==> config.mk <==
export PLATFORM = ihp-sg13g2
export DESIGN_NAME = edge_list_parser
export DESIGN_NICKNAME = d
export VERILOG_FILES = /design/src/rtl/day11_pkg.sv /design/src/rtl/name_shifter.sv /design/src/rtl/edge_list_parser.sv
export SDC_FILE = /design/constraint.sdc
export NUM_CORES = 1
export LEC_CHECK = 0
export BUFFER_PORTS_ARGS = -buffer_cell sg13g2_buf_2
export CELL_PAD_IN_SITES_DETAIL_PLACEMENT = 1
export CELL_PAD_IN_SITES_GLOBAL_PLACEMENT = 2
export CORE_MARGIN = 18
export CORE_UTILIZATION = 38
export DETAILED_ROUTE_END_ITERATION = 16
export PLACE_DENSITY = 0.91
export SETUP_SLACK_MARGIN = 0.02
export SLEW_MARGIN = 10
export SYNTH_ARGS = -nofsm -noshare
export SYNTH_HDL_FRONTEND = slang
export SYNTH_HIERARCHICAL = 1
export SYNTH_SLANG_ARGS = --single-unit
==> constraint.sdc <==
create_clock -name tck -period 1.7 [get_ports tck]
set_clock_uncertainty 0.1 [all_clocks]
set_input_delay 0 -clock tck [delete_from_list [all_inputs] [get_ports tck]]
set_output_delay 0 -clock tck [all_outputs]
set_load 0.05 [all_outputs]
==> src/rtl/day11_pkg.sv <==
// Shared constants and types for the device-list parser.
// Names are three letters packed base-32, first letter in the MSBs.
package day11_pkg;
  localparam int NAME_CHARS  = 3;
  localparam int CHAR_BITS   = 5;
  localparam int NAME_W      = NAME_CHARS * CHAR_BITS;
  localparam int COUNT_WIDTH = 16;
  localparam int CNT_W       = $clog2(NAME_CHARS + 1);

  typedef logic [NAME_W-1:0] node_t;

  localparam logic [7:0] LF    = 8'h0A;
  localparam logic [7:0] CR    = 8'h0D;
  localparam logic [7:0] SPACE = 8'h20;
  localparam logic [7:0] COLON = 8'h3A;

  typedef enum logic [2:0] {
    S_LINE_START,
    S_SRC,
    S_COLON,
    S_DST,
    S_DONE,
    S_ERROR
  } parser_state_t;
endpackage

==> src/rtl/name_shifter.sv <==
// Letter accumulator shared by the source and destination fields.
// clear together with shift starts a fresh name with this letter.
module name_shifter
  import day11_pkg::*;
(
  input  logic                 clk,
  input  logic                 rst,
  input  logic                 clear,
  input  logic                 shift,
  input  logic [CHAR_BITS-1:0] code,
  output node_t                name,
  output logic [CNT_W-1:0]     cnt,
  output logic                 full
);
  logic [NAME_W-CHAR_BITS-1:0] keep;

  assign keep = clear ? '0 : name[NAME_W-CHAR_BITS-1:0];
  assign full = (cnt == CNT_W'(NAME_CHARS));

  always_ff @(posedge clk) begin
    if (rst) begin
      name <= '0;
      cnt  <= '0;
    end else if (shift) begin
      name <= {keep, code};
      cnt  <= clear ? CNT_W'(1) : cnt + CNT_W'(1);
    end else if (clear) begin
      name <= '0;
      cnt  <= '0;
    end
  end
endmodule

==> src/rtl/edge_list_parser.sv <==
// Parses "src: dst dst ...\n" lines into (src,dst) edge pulses.
// A blank line ends the input; any malformed byte parks the parser in ERROR.
module edge_list_parser
  import day11_pkg::*;
(
  input  logic                   tck,
  input  logic                   test_logic_reset,
  input  logic                   inbound_valid,
  input  logic [7:0]             inbound_byte,
  output logic                   edge_valid,
  output node_t                  edge_src,
  output node_t                  edge_dst,
  output logic                   end_of_input,
  output logic                   parse_error,
  output logic [COUNT_WIDTH-1:0] edge_count,
  output logic [COUNT_WIDTH-1:0] line_count
);
  parser_state_t        state, state_nxt;
  logic                 v, is_let, is_lf, is_sp, is_colon;
  logic [CHAR_BITS-1:0] code;
  logic [7:0]           ofs;
  logic                 shift, clear, latch_src, emit, line_inc;
  node_t                sh_name, src_q;
  logic [CNT_W-1:0]     sh_cnt;
  logic                 sh_full;

  // Carriage returns are dropped before the FSM ever sees them.
  assign v        = inbound_valid && (inbound_byte != CR);
  assign is_let   = (inbound_byte >= 8'h61) && (inbound_byte <= 8'h7A);
  assign is_lf    = (inbound_byte == LF);
  assign is_sp    = (inbound_byte == SPACE);
  assign is_colon = (inbound_byte == COLON);
  assign ofs      = inbound_byte - 8'h61;
  assign code     = ofs[CHAR_BITS-1:0];

  name_shifter u_shifter (
    .clk  (tck),
    .rst  (test_logic_reset),
    .clear(clear),
    .shift(shift),
    .code (code),
    .name (sh_name),
    .cnt  (sh_cnt),
    .full (sh_full)
  );

  always_ff @(posedge tck) begin
    if (test_logic_reset) state <= S_LINE_START;
    else                  state <= state_nxt;
  end

  always_comb begin
    state_nxt = state;
    if (v) begin
      case (state)
        S_LINE_START: state_nxt = is_let ? S_SRC : (is_lf ? S_DONE : S_ERROR);
        S_SRC:
          if (is_let && !sh_full)        state_nxt = S_SRC;
          else if (is_colon && sh_full)  state_nxt = S_COLON;
          else                           state_nxt = S_ERROR;
        S_COLON: state_nxt = is_sp ? S_DST : S_ERROR;
        S_DST:
          if ((is_let && !sh_full) || (is_sp && sh_full)) state_nxt = S_DST;
          else if (is_lf && sh_full)                      state_nxt = S_LINE_START;
          else                                            state_nxt = S_ERROR;
        default: state_nxt = state;
      endcase
    end
  end

  always_comb begin
    shift     = 1'b0;
    clear     = 1'b0;
    latch_src = 1'b0;
    emit      = 1'b0;
    line_inc  = 1'b0;
    if (v) begin
      case (state)
        S_LINE_START: if (is_let) begin shift = 1'b1; clear = 1'b1; end
        S_SRC: begin
          shift     = is_let && !sh_full;
          latch_src = is_colon && sh_full;
        end
        S_COLON: clear = is_sp;
        S_DST: begin
          shift    = is_let && !sh_full;
          emit     = (is_sp || is_lf) && sh_full;
          clear    = emit;
          line_inc = is_lf && sh_full;
        end
        default: ;
      endcase
    end
  end

  always_ff @(posedge tck) begin
    if (test_logic_reset) begin
      src_q      <= '0;
      edge_valid <= 1'b0;
      edge_src   <= '0;
      edge_dst   <= '0;
      edge_count <= '0;
      line_count <= '0;
    end else begin
      edge_valid <= emit;
      if (latch_src) src_q <= sh_name;
      if (emit) begin
        edge_src <= src_q;
        edge_dst <= sh_name;
        if (edge_count != '1) edge_count <= edge_count + COUNT_WIDTH'(1);
      end
      if (line_inc && line_count != '1) line_count <= line_count + COUNT_WIDTH'(1);
    end
  end

  assign end_of_input = (state == S_DONE);
  assign parse_error  = (state == S_ERROR);
endmodule

==> ihp-sg13g2_excerpts/config.mk <==
# From ihp-sg13g2/config.mk (excerpt)
# The design's config.mk overrides what is set with ?=.
export DONT_USE_CELLS += \
sg13g2_lgcp_1 \
sg13g2_sighold \
sg13g2_slgcp_1 \
sg13g2_dfrbp_2
export IO_PLACER_V ?= Metal2
export IO_PLACER_H ?= Metal3
export CORE_MARGIN ?= 17.5
export PLACE_DENSITY ?= 0.65
export MIN_ROUTING_LAYER    ?= Metal2
export MAX_ROUTING_LAYER    ?= Metal5
==> ihp-sg13g2_excerpts/tech.lef <==
# From ihp-sg13g2/lef/sg13g2_tech.lef (excerpt)
LAYER Metal1
  TYPE ROUTING ;
  DIRECTION HORIZONTAL ;
  PITCH 0.42 ;
  WIDTH 0.16 ;
END Metal1
LAYER Metal2
  TYPE ROUTING ;
  DIRECTION VERTICAL ;
  PITCH 0.48 ;
  WIDTH 0.20 ;
END Metal2
LAYER Metal3
  TYPE ROUTING ;
  DIRECTION HORIZONTAL ;
  PITCH 0.42 ;
  WIDTH 0.20 ;
END Metal3
LAYER Metal4
  TYPE ROUTING ;
  DIRECTION VERTICAL ;
  PITCH 0.48 ;
  WIDTH 0.20 ;
END Metal4
LAYER Metal5
  TYPE ROUTING ;
  DIRECTION HORIZONTAL ;
  PITCH 0.42 ;
  WIDTH 0.20 ;
END Metal5
# From ihp-sg13g2/lef/sg13g2_stdcell.lef (excerpt)
SITE CoreSite
  CLASS CORE ;
  SIZE 0.48 BY 3.78 ;
END CoreSite
==> ihp-sg13g2_excerpts/setRC.tcl <==
# From ihp-sg13g2/setRC.tcl (excerpt)
# Resistance in kohm and capacitance in pF, per um of wire. Final timing uses extracted values instead.
set_layer_rc -layer Metal2 -resistance 2.53519E-03 -capacitance 1.69121E-04
set_layer_rc -layer Metal3 -resistance 1.54329E-03 -capacitance 1.82832E-04
set_layer_rc -layer Metal4 -resistance 6.31424E-04 -capacitance 1.66454E-04
set_layer_rc -layer Metal5 -resistance 6.84051E-04 -capacitance 8.57431E-05
set_wire_rc -signal -resistance 2.07259E-03 -capacitance 1.73072E-04
set_wire_rc -clock -resistance 2.48603E-03 -capacitance 1.44812E-04
==> ihp-sg13g2_excerpts/cells.lib <==
/* Parts of the Liberty data used for synthesis and timing (excerpt, values as in the source).
   Cells: for some kinds of gate, the type with the most total area after synthesis (run 1). It also
   covers part of the worst setup path after synthesis (run 1). Some of that path's arcs have their
   delay table, with only the index points near the path's slews and loads. The other tables are
   samples, cut to their first index points. Everything else is left out. */
/* ihp-sg13g2/lib/sg13g2_stdcell_typ_1p20V_25C.lib */
library (sg13g2_stdcell_typ_1p20V_25C) {
  delay_model : table_lookup;
  capacitive_load_unit (1,pf);
  leakage_power_unit : "1pW";
  time_unit : "1ns";
  voltage_unit : "1V";
  nom_temperature : 25;
  nom_voltage : 1.2;
  operating_conditions (sg13g2_stdcell_typ_1p20V_25C) {
    process : 1;
    temperature : 25;
    voltage : 1.2;
  }
  power_lut_template (POWER_7x7ds1) {
    variable_1 : input_transition_time;
    variable_2 : total_output_net_capacitance;
  }
  lu_table_template (TIMING_DELAY_7x7ds1) {
    variable_1 : input_net_transition;
    variable_2 : total_output_net_capacitance;
  }
  power_lut_template (passive_POWER_7x1ds1) {
    variable_1 : input_transition_time;
  }
  cell (sg13g2_a21oi_1) {
    area : 9.072;
    cell_leakage_power : 114.477;
    pin (Y) {
      direction : "output";
      function : "!((A1*A2)+B1)";
      max_capacitance : 0.3;
    }
    pin (A1) {
      direction : "input";
      capacitance : 0.00301392;
    }
    pin (A2) {
      direction : "input";
      capacitance : 0.00304949;
    }
    pin (B1) {
      direction : "input";
      capacitance : 0.00287829;
    }
  }
  cell (sg13g2_and4_1) {
    area : 14.5152;
    pin (X) {
      direction : "output";
      function : "(A*B*C*D)";
      max_capacitance : 0.3;
      timing () {
        related_pin : "C";
        timing_sense : positive_unate;
        timing_type : combinational;
        cell_rise (TIMING_DELAY_7x7ds1) {
          index_1 ("0.0186, 0.0966");
          index_2 ("0.001, 0.0234");
          values ( \
            "0.135677, 0.218892", \
            "0.163985, 0.247489" \
          );
        }
      }
    }
    pin (A) {
      direction : "input";
      capacitance : 0.00236977;
    }
    pin (B) {
      direction : "input";
      capacitance : 0.00249579;
    }
    pin (C) {
      direction : "input";
      capacitance : 0.00249119;
    }
    pin (D) {
      direction : "input";
      capacitance : 0.00249915;
    }
  }
  cell (sg13g2_buf_2) {
    area : 9.072;
    pin (X) {
      direction : "output";
      function : "A";
      max_capacitance : 0.6;
      timing () {
        related_pin : "A";
        timing_sense : positive_unate;
        timing_type : combinational;
        cell_fall (TIMING_DELAY_7x7ds1) {
          index_1 ("0.0966, 0.174, 0.3294");
          index_2 ("0.001, 0.0468");
          values ( \
            "0.0973287, 0.160149", \
            "0.121182, 0.185907", \
            "0.154834, 0.224317" \
          );
        }
      }
    }
    pin (A) {
      direction : "input";
      capacitance : 0.00261926;
    }
  }
  cell (sg13g2_dfrbpq_1) {
    area : 48.9888;
    cell_leakage_power : 510.516;
    pin (Q) {
      direction : "output";
      function : "IQ";
      max_capacitance : 0.3;
      timing () {
        related_pin : "CLK";
        timing_sense : non_unate;
        timing_type : rising_edge;
        cell_rise (TIMING_DELAY_7x7ds1) {
          index_1 ("0.0186, 0.0966");
          index_2 ("0.001, 0.0234, 0.039");
          values ( \
            "0.156312, 0.221556, 0.264872", \
            "0.193883, 0.259702, 0.303134" \
          );
        }
      }
    }
    pin (CLK) {
      direction : "input";
      capacitance : 0.00276968;
      internal_power () {
        rise_power (passive_POWER_7x1ds1) {
          index_1 ("0.0186, 0.0966, 0.174");
          values ( \
            "0.0110468, 0.0106605, 0.0106869" \
          );
        }
      }
    }
    pin (D) {
      direction : "input";
      capacitance : 0.00141962;
    }
    pin (RESET_B) {
      direction : "input";
      capacitance : 0.00508666;
    }
    ff (IQ,IQN) {
      clear : "RESET_B'";
      clocked_on : "CLK";
      next_state : "D";
    }
  }
  cell (sg13g2_nand2_1) {
    area : 7.2576;
    cell_leakage_power : 81.2456;
    pin (Y) {
      direction : "output";
      function : "!(A*B)";
      max_capacitance : 0.3;
      internal_power () {
        related_pin : "B";
        rise_power (POWER_7x7ds1) {
          index_1 ("0.0186, 0.0966");
          index_2 ("0.001, 0.0234");
          values ( \
            "0.00191815, 0.00206323", \
            "0.00176814, 0.00192937" \
          );
        }
      }
    }
    pin (A) {
      direction : "input";
      capacitance : 0.00288593;
    }
    pin (B) {
      direction : "input";
      capacitance : 0.00297812;
    }
  }
  cell (sg13g2_nor2_1) {
    area : 7.2576;
    cell_leakage_power : 82.9235;
    pin (Y) {
      direction : "output";
      function : "!(A+B)";
      max_capacitance : 0.3;
    }
    pin (A) {
      direction : "input";
      capacitance : 0.00304068;
    }
    pin (B) {
      direction : "input";
      capacitance : 0.00291906;
    }
  }
  cell (sg13g2_nor4_1) {
    area : 10.8864;
    pin (Y) {
      direction : "output";
      function : "!(A+B+C+D)";
      max_capacitance : 0.3;
      timing () {
        related_pin : "A";
        timing_sense : negative_unate;
        timing_type : combinational;
        cell_rise (TIMING_DELAY_7x7ds1) {
          index_1 ("0.0186, 0.0966, 0.174");
          index_2 ("0.001, 0.0234, 0.039");
          values ( \
            "0.11587, 0.382602, 0.56597", \
            "0.141161, 0.408673, 0.592505", \
            "0.158012, 0.427982, 0.612178" \
          );
        }
      }
    }
    pin (A) {
      direction : "input";
      capacitance : 0.00298675;
    }
    pin (B) {
      direction : "input";
      capacitance : 0.003003;
    }
    pin (C) {
      direction : "input";
      capacitance : 0.00297233;
    }
    pin (D) {
      direction : "input";
      capacitance : 0.00283259;
    }
  }
}
Cells and area after synthesis (run 1), for the excerpt's cell types
cells by type
  cell                           count  total area (um^2)
  dfrbpq_1                       98     4800.9
  nand2_1                        118    856.4
  a21oi_1                        64     580.6
  nor2_1                         52     377.4
  and4_1                         9      130.6
  buf_2                          9      81.6
  nor4_1                         7      76.2
  types not in the excerpt (28)  225    2481.8
  all cells                      582    9385.6

Worst setup path after synthesis (run 1), arc by arc
Ideal clock, no wire load.

launch
  kind = flip-flop to flip-flop
  launch clock arrival = 0.0000 ns

arc by arc
  cell      arc     transitions  input slew (ns)  load (pF)  arc delay (ns)  output arrival (ns)
  dfrbpq_1  CLK->Q  rise->rise   0.0000           0.0078     0.1672          0.1672
  and2_1    B->X    rise->rise   0.0433           0.0027     0.0858          0.2529
  buf_2     A->X    rise->rise   0.0260           0.0209     0.0902          0.3431
  and2_1    B->X    rise->rise   0.0539           0.0117     0.1178          0.4610
  and4_1    C->X    rise->rise   0.0608           0.0087     0.1797          0.6407
  nand4_1   B->Y    rise->fall   0.0620           0.0056     0.1228          0.7635
  buf_2     A->X    fall->fall   0.1182           0.0273     0.1404          0.9039
  nor4_1    A->Y    fall->rise   0.0561           0.0051     0.1769          1.0808
  mux2_1    S->X    rise->fall   0.1516           0.0014     0.1884          1.2691

at the end point
  arrival = 1.2691 ns
  data required time = 1.4780 ns
  slack = 0.2089 ns

==> results of run 1 <==
## power groups by stage
stage | Combinational (W) | Clock (W) | Sequential, W
after floorplan | 0.000123 | 0 | 0.00316
after global placement | 0.000148 | 0 | 0.00317
after detailed placement | 0.000151 | 0 | 0.00317
after CTS | 0.000167 | 0.00219 | 0.00314
after global routing | 0.000195 | 0.00228 | 0.00314
final | 0.000173 | 0.00215 | 0.00314
## logic make-up after synthesis
family                    Yosys count  share of synthesized area (%)
and+or+nand+nor                   303                          28.15
other                               2                         0.1547
AOI/OAI and AO/OA                  92                          9.759
buffers and inverters              59                          5.626
DFF                                98                          51.15
muxes                              21                          4.079
xor gates and xnor gates            7                          1.083
## timing repair
action / in CTS / in global routing
setup endpoints to repair: 4 / 51
hold buffers: 9 / 0
pin swaps: 0 / 5
resized for setup: 2 / 17
cloned: 0 / 0
setup buffers: 0 / 2
endpoints found under the hold margin: 12 / 0
## cells in the mapped netlist, drive strengths merged
master,instances,area share [%]
nand4,16,1.9
a21oi,73,7.6
buf,39,4.5
nor2,54,4.3
nand3b,4,0.54
or2,3,0.29
dfrbpq,98,51
o21ai,7,0.68
nor3,17,1.6
and3,4,0.54
a221oi,2,0.31
inv,20,1.2
and4,9,1.4
and2,9,0.87
or4,5,0.77
nand2,119,9.2
xor2,3,0.46
nand3,14,1.4
a21o,2,0.27
nor2b,26,2.5
tiehi,2,0.15
mux2,21,4.1
xnor2,4,0.62
nand2b,10,0.97
a22oi,8,0.92
nor4,10,1.5
or3,3,0.41
## layout make-up
class | instances | area share (%)
clock inverters | 14 | 0.6438
multi-input cells | 423 | 34.64
inverters | 20 | 0.9197
repair buffers | 139 | 10.90
flip-flops and latches | 98 | 40.56
clock buffers | 17 | 6.330
tie cells | 98 | 6.009
## layer usage
metal / wire length, um / vias up / GRT usage (%) / share of wire, %
Metal2: 11310 / 1961 / 18.68 / 59
Metal4: 262 / 0 / 0.1078 / 1.4
Metal3: 7709 / 38 / 10.40 / 40
Metal5: 0 / - / 0 / 0
Metal1: - / 2395 / - / -
## state kept, by name, indices dropped and copies added (netlist names)
signal          count
edge_count         16
edge_src           15
edge_valid          1
line_count         16
src_q              15
edge_dst           15
u_shifter/cnt       2
u_shifter/name     15
state               3
## per-stage QoR
stage          instance area, um^2  util, %  instances  power [W]
2_1_floorplan                10080        -        678   0.003284
3_3_place_gp                 10750    44.34        767   0.003314
3_5_place_dp                 10750    44.34        767   0.003319
4_1_cts                      11730    48.37        807   0.005496
5_1_grt                      11840    48.81        809   0.005607
6_report                     11840    48.81        809   0.005457
## worst max-delay path by stage
| stage | startpoint | end | slack [ps] | cells after the start |
|---|---|---|---|---|
| 2_1_floorplan | u_shifter/cnt[0]$_SDFFE_PP0P_ | edge_count[9]$_SDFFE_PP0P_ | 210 | 8 |
| 3_3_place_gp | u_shifter/cnt[0]$_SDFFE_PP0P_ | edge_count[5]$_SDFFE_PP0P_ | 130 | 7 |
| 3_5_place_dp | u_shifter/cnt[1]$_SDFFE_PP0P_ | edge_src[7]$_SDFFE_PP0P_ | 30 | 8 |
| 4_1_cts | u_shifter/cnt[1]$_SDFFE_PP0P_ | edge_count[5]$_SDFFE_PP0P_ | 40 | 7 |
| 5_1_grt | u_shifter/cnt[1]$_SDFFE_PP0P_ | edge_dst[7]$_SDFFE_PP0P_ | 30 | 8 |
| 6_report | inbound_byte[1] | u_shifter/name[11]$_SDFFE_PP0P_ | 140 | 9 |
## critical path: cells and delay by family
kind / cells / cell delay, ps
AND/OR/NAND/NOR: 2 / 390
AO/OA/AOI/OAI: 3 / 480
buffers and inverters: 4 / 760
==> impl_results.md, run 1 <==
- Wire per inst: 23.84 um
- Fmax: 641.1 MHz
- Detailed placer's ending HPWL: 15070 um
- Status: finished with violations
- GRT overflow: 0
- WP data arrival: 1630 ps
- Sequential share of power: 57.5%
- Multi-input logic area: 4101 um^2
- Sequential area share after synthesis: 51.15%
- Worst Setup End Kind: flip-flop
- Final Setup Violations: 0
- P_int: 0.004622 W
- Die footprint: 37310 um^2
- Die Y: 193.2 um
- Syn avg cell area: 16.13 um^2
- Filler cells: 1693
- Cell area after synthesis: 9386 um^2
- Initial core utilization: 38.70%
- Hold Slack: 30.00 ps
- Initial antenna violation count: 0
- Wire length of the first global-routing pass: 30760 um
- Most common cell after layout, fill and taps aside: nand2_1
- RSZ-0062 raised after global routing: no
- Max FO, Critical Path: 8
- GRT Util Overall: 7.071%
- TritonCTS clock tree: built
- Gpl congestion: 0.4847
- H-Tree Depth: 4
- Max cap viols: 0
- HP Class: in -> reg
- Vias per cell: 5.431
- # diodes: 0
- Share of cells above drive strength 1: 16.19%
- Place WS: 26.19 ps
- Switch Pwr: 0.0008346 W
- Die X: 193.2 um
- Clk sinks: 98
- DRT Pass-1 Iters: 4
- Largest net degree at the start of global routing: 17
- Tmin final: 1560 ps
- Worst-Margin Slew: 305.1 ps
- Setup total negative slack: 0 ps
- Vias in the first global route: 4841
- CP required: 1770 ps
- Pwr dens: 461.0 nW/um^2
- IO Pins: 76
- Bufs on Longest Clock Path: 2
- Count of final hold-check violations: 0
- CP max-delay cell: dlygate4sd3_1
- Commonest non-fill, non-tap cells in the layout: 118 x nand2_1, 98 x dfrbpq_1, 98 x tiehi, 85 x buf_2, 64 x a21oi_1
- FF-to-FF path depth: 8
- Worst hold start: inbound_byte[6]
- Syn-to-layout area delta: 26.12%
- Worst Hold Depth: 6
- Clk pin slew, worst setup/hold paths: 30 ps
- Worst R2R Setup Slack: 140 ps
- Crit-path cells: dlygate4sd3_1, buf_2, a21o_1, a221oi_1, and4_2, buf_1, buf_1, nand2_1, a21oi_2
- Register area: 4801 um^2
- Most frequent CP cell: buf_1
- CP Launch Type: input pin
- Later-pin clock latency in the skew report: 290 ps
- Inserted Clock Buffers: 17
- Pins Over Slew Limit: 0
- Peak VDD IR: 0.01513 V
- Clk pwr share: 39.3%
- Hold endpoint: state[1]$_SDFFE_PP0P_
- Clk Tree Root Cell: buf_8
- Synth warnings: 4
- Number of remaining DRC errors: 0
- #FFs+latches synth: 98
- CP Class: in -> reg
- CP peak stage delay: 360 ps
- Layout Nets: 808
- Crit Reg-Reg Endpoint: edge_dst[7]$_SDFFE_PP0P_
- Sw Ratio: 15.29%
- Period Utilization, post-route: 91.76%
- Core area: 24250 um^2
- Iteration-0 DRC count of the detailed router: 200
- Failing checks: fanout limit
- Final wirelength: 19280 um
- I/O Buffers: 75
- Synth cell types: 35
- Leak pwr: 753.3 nW
- Via Count: 4394
- TAP cells: 0
- Rows: 41
- Relative slew slack: 87.83%
- Final Worst Setup Slack: 140.1 ps
- Synth Instances: 582
- Post-route ant nets: 0
- Reg2reg start: u_shifter/cnt[0]$_SDFFE_PP0P_
- Part of the power in combinational logic: 3.2%
- Max-fanout violation count: 1
No activity file was read; power rests on OpenSTA's default activity.
==> run 2, diff against run 1 <==
--- a/config.mk
+++ b/config.mk
@@ -5,12 +5,12 @@
 export SDC_FILE = /design/constraint.sdc
 export NUM_CORES = 1
 export LEC_CHECK = 0
-export BUFFER_PORTS_ARGS = -buffer_cell sg13g2_buf_2
 export CELL_PAD_IN_SITES_DETAIL_PLACEMENT = 1
 export CELL_PAD_IN_SITES_GLOBAL_PLACEMENT = 2
 export CORE_MARGIN = 18
-export CORE_UTILIZATION = 38
+export CORE_UTILIZATION = 41
 export DETAILED_ROUTE_END_ITERATION = 16
+export DONT_BUFFER_PORTS = 1
 export PLACE_DENSITY = 0.91
 export SETUP_SLACK_MARGIN = 0.02
 export SLEW_MARGIN = 10
==> impl_results.md, run 2 (same netlist as run 1, synthesis figures left out) <==
- CP max-delay cell: dlygate4sd3_1
- RSZ-0062 raised after global routing: yes
- Fmax: 613.2 MHz
- WP data arrival: 1710 ps
- Clk Tree Root Cell: buf_8
- CP startpoint: u_shifter/cnt[1]$_SDFFE_PP0P_
- Number of remaining DRC errors: 0
- Gpl congestion: 0.5097
- HP Class: in -> reg
- Crit-path cells: and2_1, and2_2, and4_1, a22oi_1, a21oi_2, nor2b_1, xnor2_1, nor2_1, dlygate4sd3_1
- Syn-to-layout area delta: 29.40%
- Reg2reg start: u_shifter/cnt[1]$_SDFFE_PP0P_
- Commonest non-fill, non-tap cells in the layout: 118 x nand2_1, 98 x tiehi, 97 x dfrbpq_1, 63 x a21oi_1, 63 x dlygate4sd3_1
- Die footprint: 35080 um^2
- Period Utilization, post-route: 95.93%
- Hold Slack: -16.20 ps
- CP Class: reg -> reg
- DRT Pass-1 Iters: 4
- Wire length of the first global-routing pass: 32780 um
- Die X: 187.3 um
- Via Count: 4550
- IO Pins: 76
- Clk pin slew, worst setup/hold paths: 30 ps
- Most common cell after layout, fill and taps aside: nand2_1
- Metal2 wire length: 11920 um
- Top Registers: edge_count (16), line_count (16)
- Metal3 wire length: 9053 um
- Status: finished with violations
- Tot Pwr: 0.005484 W
- Metal4 wire len: 394 um
- Bufs on Longest Clock Path: 2
- Layout Nets: 804
- Iteration-0 DRC count of the detailed router: 159
- Max cap viols: 0
- Worst R2R Setup Slack: 70 ps
- Final Setup Violations: 0
- Initial antenna violation count: 0
- Die Y: 187.3 um
- Count of final hold-check violations: 5
- I/O Buffers: 0
- Placed cells: 703
- Relative slew slack: 84.37%
- Failing checks: hold timing, fanout limit
- H-Tree Depth: 4
- Top Metal Used: Metal4
- GRT Util Overall: 7.938%
- Leak pwr: 614.1 nW
- TritonCTS clock tree: built
- # diodes: 0
- Worst Setup End Kind: flip-flop
- CP required: 1780 ps
- Share of cells above drive strength 1: 6.335%
- Core area: 22220 um^2
- Peak VDD IR: 0.009649 V
- Max-fanout violation count: 2
- Detailed placer's ending HPWL: 14760 um
- Inserted Clock Buffers: 17
- Largest net degree at the start of global routing: 109
- Final cell count without fillers: 805
- Pins Over Slew Limit: 0
- Later-pin clock latency in the skew report: 300 ps
- CP peak stage delay: 360 ps
- Rows: 39
- GRT overflow: 0
- Clk sinks: 98
- Wire per inst: 26.54 um
- Max FO, Critical Path: 4
- Worst hold start: inbound_byte[2]
- Vias in the first global route: 4841
- Worst-Margin Slew: 392.0 ps
- Initial core utilization: 42.24%
- Post-route ant nets: 0
- Vias per cell: 5.652
- Core Util, Final: 54.66%
- Tmin final: 1631 ps
- Pwr dens: 451.5 nW/um^2
- CP Launch Type: flip-flop
- Final wirelength: 21370 um
- TAP cells: 0
-- run 2: cell count changes in the layout (fill, tap and decap cells not counted), moves of 2 or more --
cell	delta
buf_2	-79
dlygate4sd3_1	+54
buf_1	+22
nor4_1	+3
nor4_2	-3
buf_4	-2
nor3_1	+2
nor3_2	-2
-- run 2: worst max-delay path: cells and delay by family, from the launching register on --
family,cells,cell delay [ps]
flip-flops,1,190
AO/OA/AOI/OAI,2,240
XOR/XNOR,1,90
buffers and inverters,1,360
AND/OR/NAND/NOR,5,530
-- run 2: what timing repair did --
action                                  4_1_cts  5_1_grt
gates resized for setup                       0       10
endpoints found under the setup margin        0       30
hold buffers                                 53       11
setup buffers                                 0        7
hold endpoints to repair                     90       62
-- run 2: metal layers --
metal   GRT usage (%)  vias up
Metal4        0.06281        0
Metal2          20.48     2078
Metal3          12.18       79
Metal1              -     2393
Metal5              0        -
-- run 2: where the power goes --
group	total, W	switching [W]	internal (W)
combinational	0.000188	0.000103	0.0000856
sequential	0.00314	0.00000810	0.00313
clock	0.00216	0.000723	0.00143
total	0.00548	0.000834	0.00465
-- run 2: area by class of cell --
cell class | count | area [um^2]
clock inverters | 14 | 76.20
repair buffers | 135 | 1631
clock buffers | 17 | 749.3
multi-input cells | 423 | 4066
inverters | 20 | 108.9
tie cells | 98 | 711.2
flip-flops and latches | 98 | 4803
fillers | 1509 | 10070
-- run 2: per-stage QoR --
stage | TNS [ps] | instance area [um^2] | setup WS (ps)
global route | -26.67 | 12150 | -26.67
global placement | 0 | 10160 | 166.8
CTS | 0 | 11850 | 25.44
floorplan | 0 | 10080 | 208.9
detailed placement | 0 | 10160 | 56.53
finish | 0 | 12150 | 69.14
-- run 2: worst paths after layout --
check / depth (start not counted) / endpoint
setup reg to reg: 9 / u_shifter/cnt[0]$_SDFFE_PP0P_
hold / removal: 5 / src_q[14]$_SDFFE_PP0P_
setup / recovery: 9 / u_shifter/cnt[0]$_SDFFE_PP0P_
hold reg to reg: 2 / src_q[14]$_SDFFE_PP0P_
==> run 3, diff against run 2 <==
--- a/config.mk
+++ b/config.mk
@@ -5,13 +5,15 @@
 export SDC_FILE = /design/constraint.sdc
 export NUM_CORES = 1
 export LEC_CHECK = 0
+export ABC_CLOCK_PERIOD_IN_PS = 1700
 export CELL_PAD_IN_SITES_DETAIL_PLACEMENT = 1
 export CELL_PAD_IN_SITES_GLOBAL_PLACEMENT = 2
 export CORE_MARGIN = 18
-export CORE_UTILIZATION = 41
+export CORE_UTILIZATION = 42
+export CTS_BUF_LIST = sg13g2_buf_4 sg13g2_buf_8
 export DETAILED_ROUTE_END_ITERATION = 16
 export DONT_BUFFER_PORTS = 1
-export PLACE_DENSITY = 0.91
+export PLACE_DENSITY = 0.93
 export SETUP_SLACK_MARGIN = 0.02
 export SLEW_MARGIN = 10
 export SYNTH_ARGS = -nofsm -noshare
==> impl_results.md, run 3 (same netlist as run 1, synthesis figures left out) <==
- # diodes: 0
- Later-pin clock latency in the skew report: 230 ps
- Commonest non-fill, non-tap cells in the layout: 118 x nand2_1, 98 x dfrbpq_1, 98 x tiehi, 64 x a21oi_1, 62 x buf_1
- Max-fanout violation count: 2
- Status: finished with violations
- Part of the power in combinational logic: 3.9%
- Count of final hold-check violations: 0
- Switch Pwr: 0.0007141 W
- Period Utilization, post-route: 93.29%
- Worst-Margin Slew: 370.5 ps
- Relative slew slack: 85.22%
- GRT Util Overall: 8.058%
- Pins Over Slew Limit: 0
- HP Class: in -> reg
- Worst Setup End Kind: flip-flop
- Leak pwr: 606.3 nW
- Worst R2R Setup Slack: 110 ps
- Peak VDD IR: 0.005247 V
- Number of remaining DRC errors: 0
- Die X: 185.5 um
- Tmin final: 1586 ps
- Dpl cell area: 10180 um^2
- Share of cells above drive strength 1: 6.708%
- Via Count: 4502
- DRT Pass-1 Iters: 4
- Rows: 39
- Vias in the first global route: 4800
- GRT overflow: 0
- Failing checks: fanout limit
- Gpl congestion: 0.4839
- CP Class: reg -> reg
- Setup total negative slack: 0 ps
- Clk pin slew, worst setup/hold paths: 30 ps
- Die Y: 185.5 um
- Final cell count without fillers: 805
- RSZ-0062 raised after global routing: no
- Iteration-0 DRC count of the detailed router: 240
- TAP cells: 0
- Placed cells: 707
- Initial antenna violation count: 0
- I/O Buffers: 0
- Detailed placer's ending HPWL: 14730 um
- H-Tree Depth: 4
- CP max-delay cell: dlygate4sd3_1
- Largest net degree at the start of global routing: 109
- IO Pins: 76
- Die footprint: 34410 um^2
- Vias per cell: 5.593
- Pwr dens: 397.0 nW/um^2
- Most common cell after layout, fill and taps aside: nand2_1
- Syn-to-layout area delta: 25.61%
- Clk sinks: 98
- Metal2 wire length: 11400 um
- Sequential share of power: 67.0%
- Crit-path cells: nand4_1, or4_1, nor2_2, or3_1, a21oi_1, dlygate4sd3_1
- Fmax: 630.5 MHz
- Metal3 wire length: 8850 um
- Crit Reg-Reg Endpoint: line_count[1]$_SDFFE_PP0P_
- Crit path to: line_count[1]$_SDFFE_PP0P_
- Clk pwr share: 29.1%
- Tot Pwr: 0.004680 W
- CP startpoint: line_count[12]$_SDFFE_PP0P_
- CP required: 1720 ps
- Bufs on Longest Clock Path: 2
- Max FO, Critical Path: 3
- Sw Ratio: 15.26%
- P_int: 0.003966 W
- Post-route ant nets: 0
- Clk Tree Root Cell: buf_8
- Critical Path Stages: 6
- WP data arrival: 1600 ps
- Inserted Clock Buffers: 17
- Cell family with most CP delay: simple AND/OR/NAND/NOR gates
- Metal4 wire len: 224 um
- Wire per inst: 25.43 um
- Finished Cell Area: 11790 um^2
- Core area: 21940 um^2
- TritonCTS clock tree: built
- WP buf/inv: 1
- Initial core utilization: 42.79%
- FF-to-FF path depth: 6
- Top Registers: edge_count (16), line_count (16)
- Max cap viols: 0
- Reg2reg start: line_count[12]$_SDFFE_PP0P_
- CP peak stage delay: 390 ps
- Layout Nets: 804
- Wire length of the first global-routing pass: 32210 um
- Final Setup Violations: 0
- Final wirelength: 20470 um
- CP Launch Type: flip-flop
run 3: metrics by stage:
stage | hold slack (ps) | utilization [%] | worst slack, ps
final | 17.55 | 53.75 | 114.0
after global routing | 26.66 | 53.75 | 0.8268
after CTS | -223.3 | 52.17 | 50.12
after detailed placement | 36.35 | 46.42 | 99.11
after global placement | 35.07 | 46.39 | 170.2
after floorplan | -44.15 | - | 208.9
run 3: metal layers:
| metal | track usage [%] | up-vias | part of all wire, % |
|---|---|---|---|
| Metal2 | 21.03 | 2069 | 56 |
| Metal1 | - | 2393 | - |
| Metal3 | 12.13 | 40 | 43 |
| Metal4 | 0.05236 | 0 | 1.1 |
| Metal5 | 0 | - | 0 |
run 3: layout make-up:
class                   count  area, um^2
tie cells                  98       711.2
repair buffers            135        1618
fillers                  1511       10150
inverters                  20       108.9
clock inverters            14       76.20
flip-flops and latches     98        4801
clock buffers              17       401.0
multi-input cells         423        4073
run 3: how the worst min path moves through the flow:
stage / start / end / slack [ps] / cells past startpoint
after floorplan: test_logic_reset / u_shifter/cnt[0]$_SDFFE_PP0P_ / -40 / 1
after global placement: test_logic_reset / state[1]$_SDFFE_PP0P_ / 40 / 1
after detailed placement: test_logic_reset / line_count[1]$_SDFFE_PP0P_ / 40 / 1
after CTS: test_logic_reset / state[1]$_SDFFE_PP0P_ / -220 / 1
after global routing: inbound_byte[6] / src_q[0]$_SDFFE_PP0P_ / 30 / 6
final: inbound_byte[6] / src_q[0]$_SDFFE_PP0P_ / 20 / 6
run 3: timing repair:
action / in CTS / in global routing
endpoints found under the hold margin: 90 / 60
gates resized for setup: 0 / 15
hold buffers: 48 / 11
endpoints found under the setup margin: 0 / 42
setup buffers: 0 / 8
run 3: power groups by stage:
stage          combinational, W  sequential [W]  clock (W)
4_1_cts                0.000139         0.00313    0.00141
2_1_floorplan          0.000123         0.00316          0
3_5_place_dp           0.000104         0.00317          0
5_1_grt                0.000203         0.00313    0.00149
3_3_place_gp           0.000101         0.00317          0
6_report               0.000183         0.00313    0.00136
run 3: worst register-to-register path: stages, from the launching register on:
cell,delay [ps]
dfrbpq_1,200
nand4_1,230
or4_1,280
nor2_2,100
or3_1,110
a21oi_1,60
dlygate4sd3_1,390
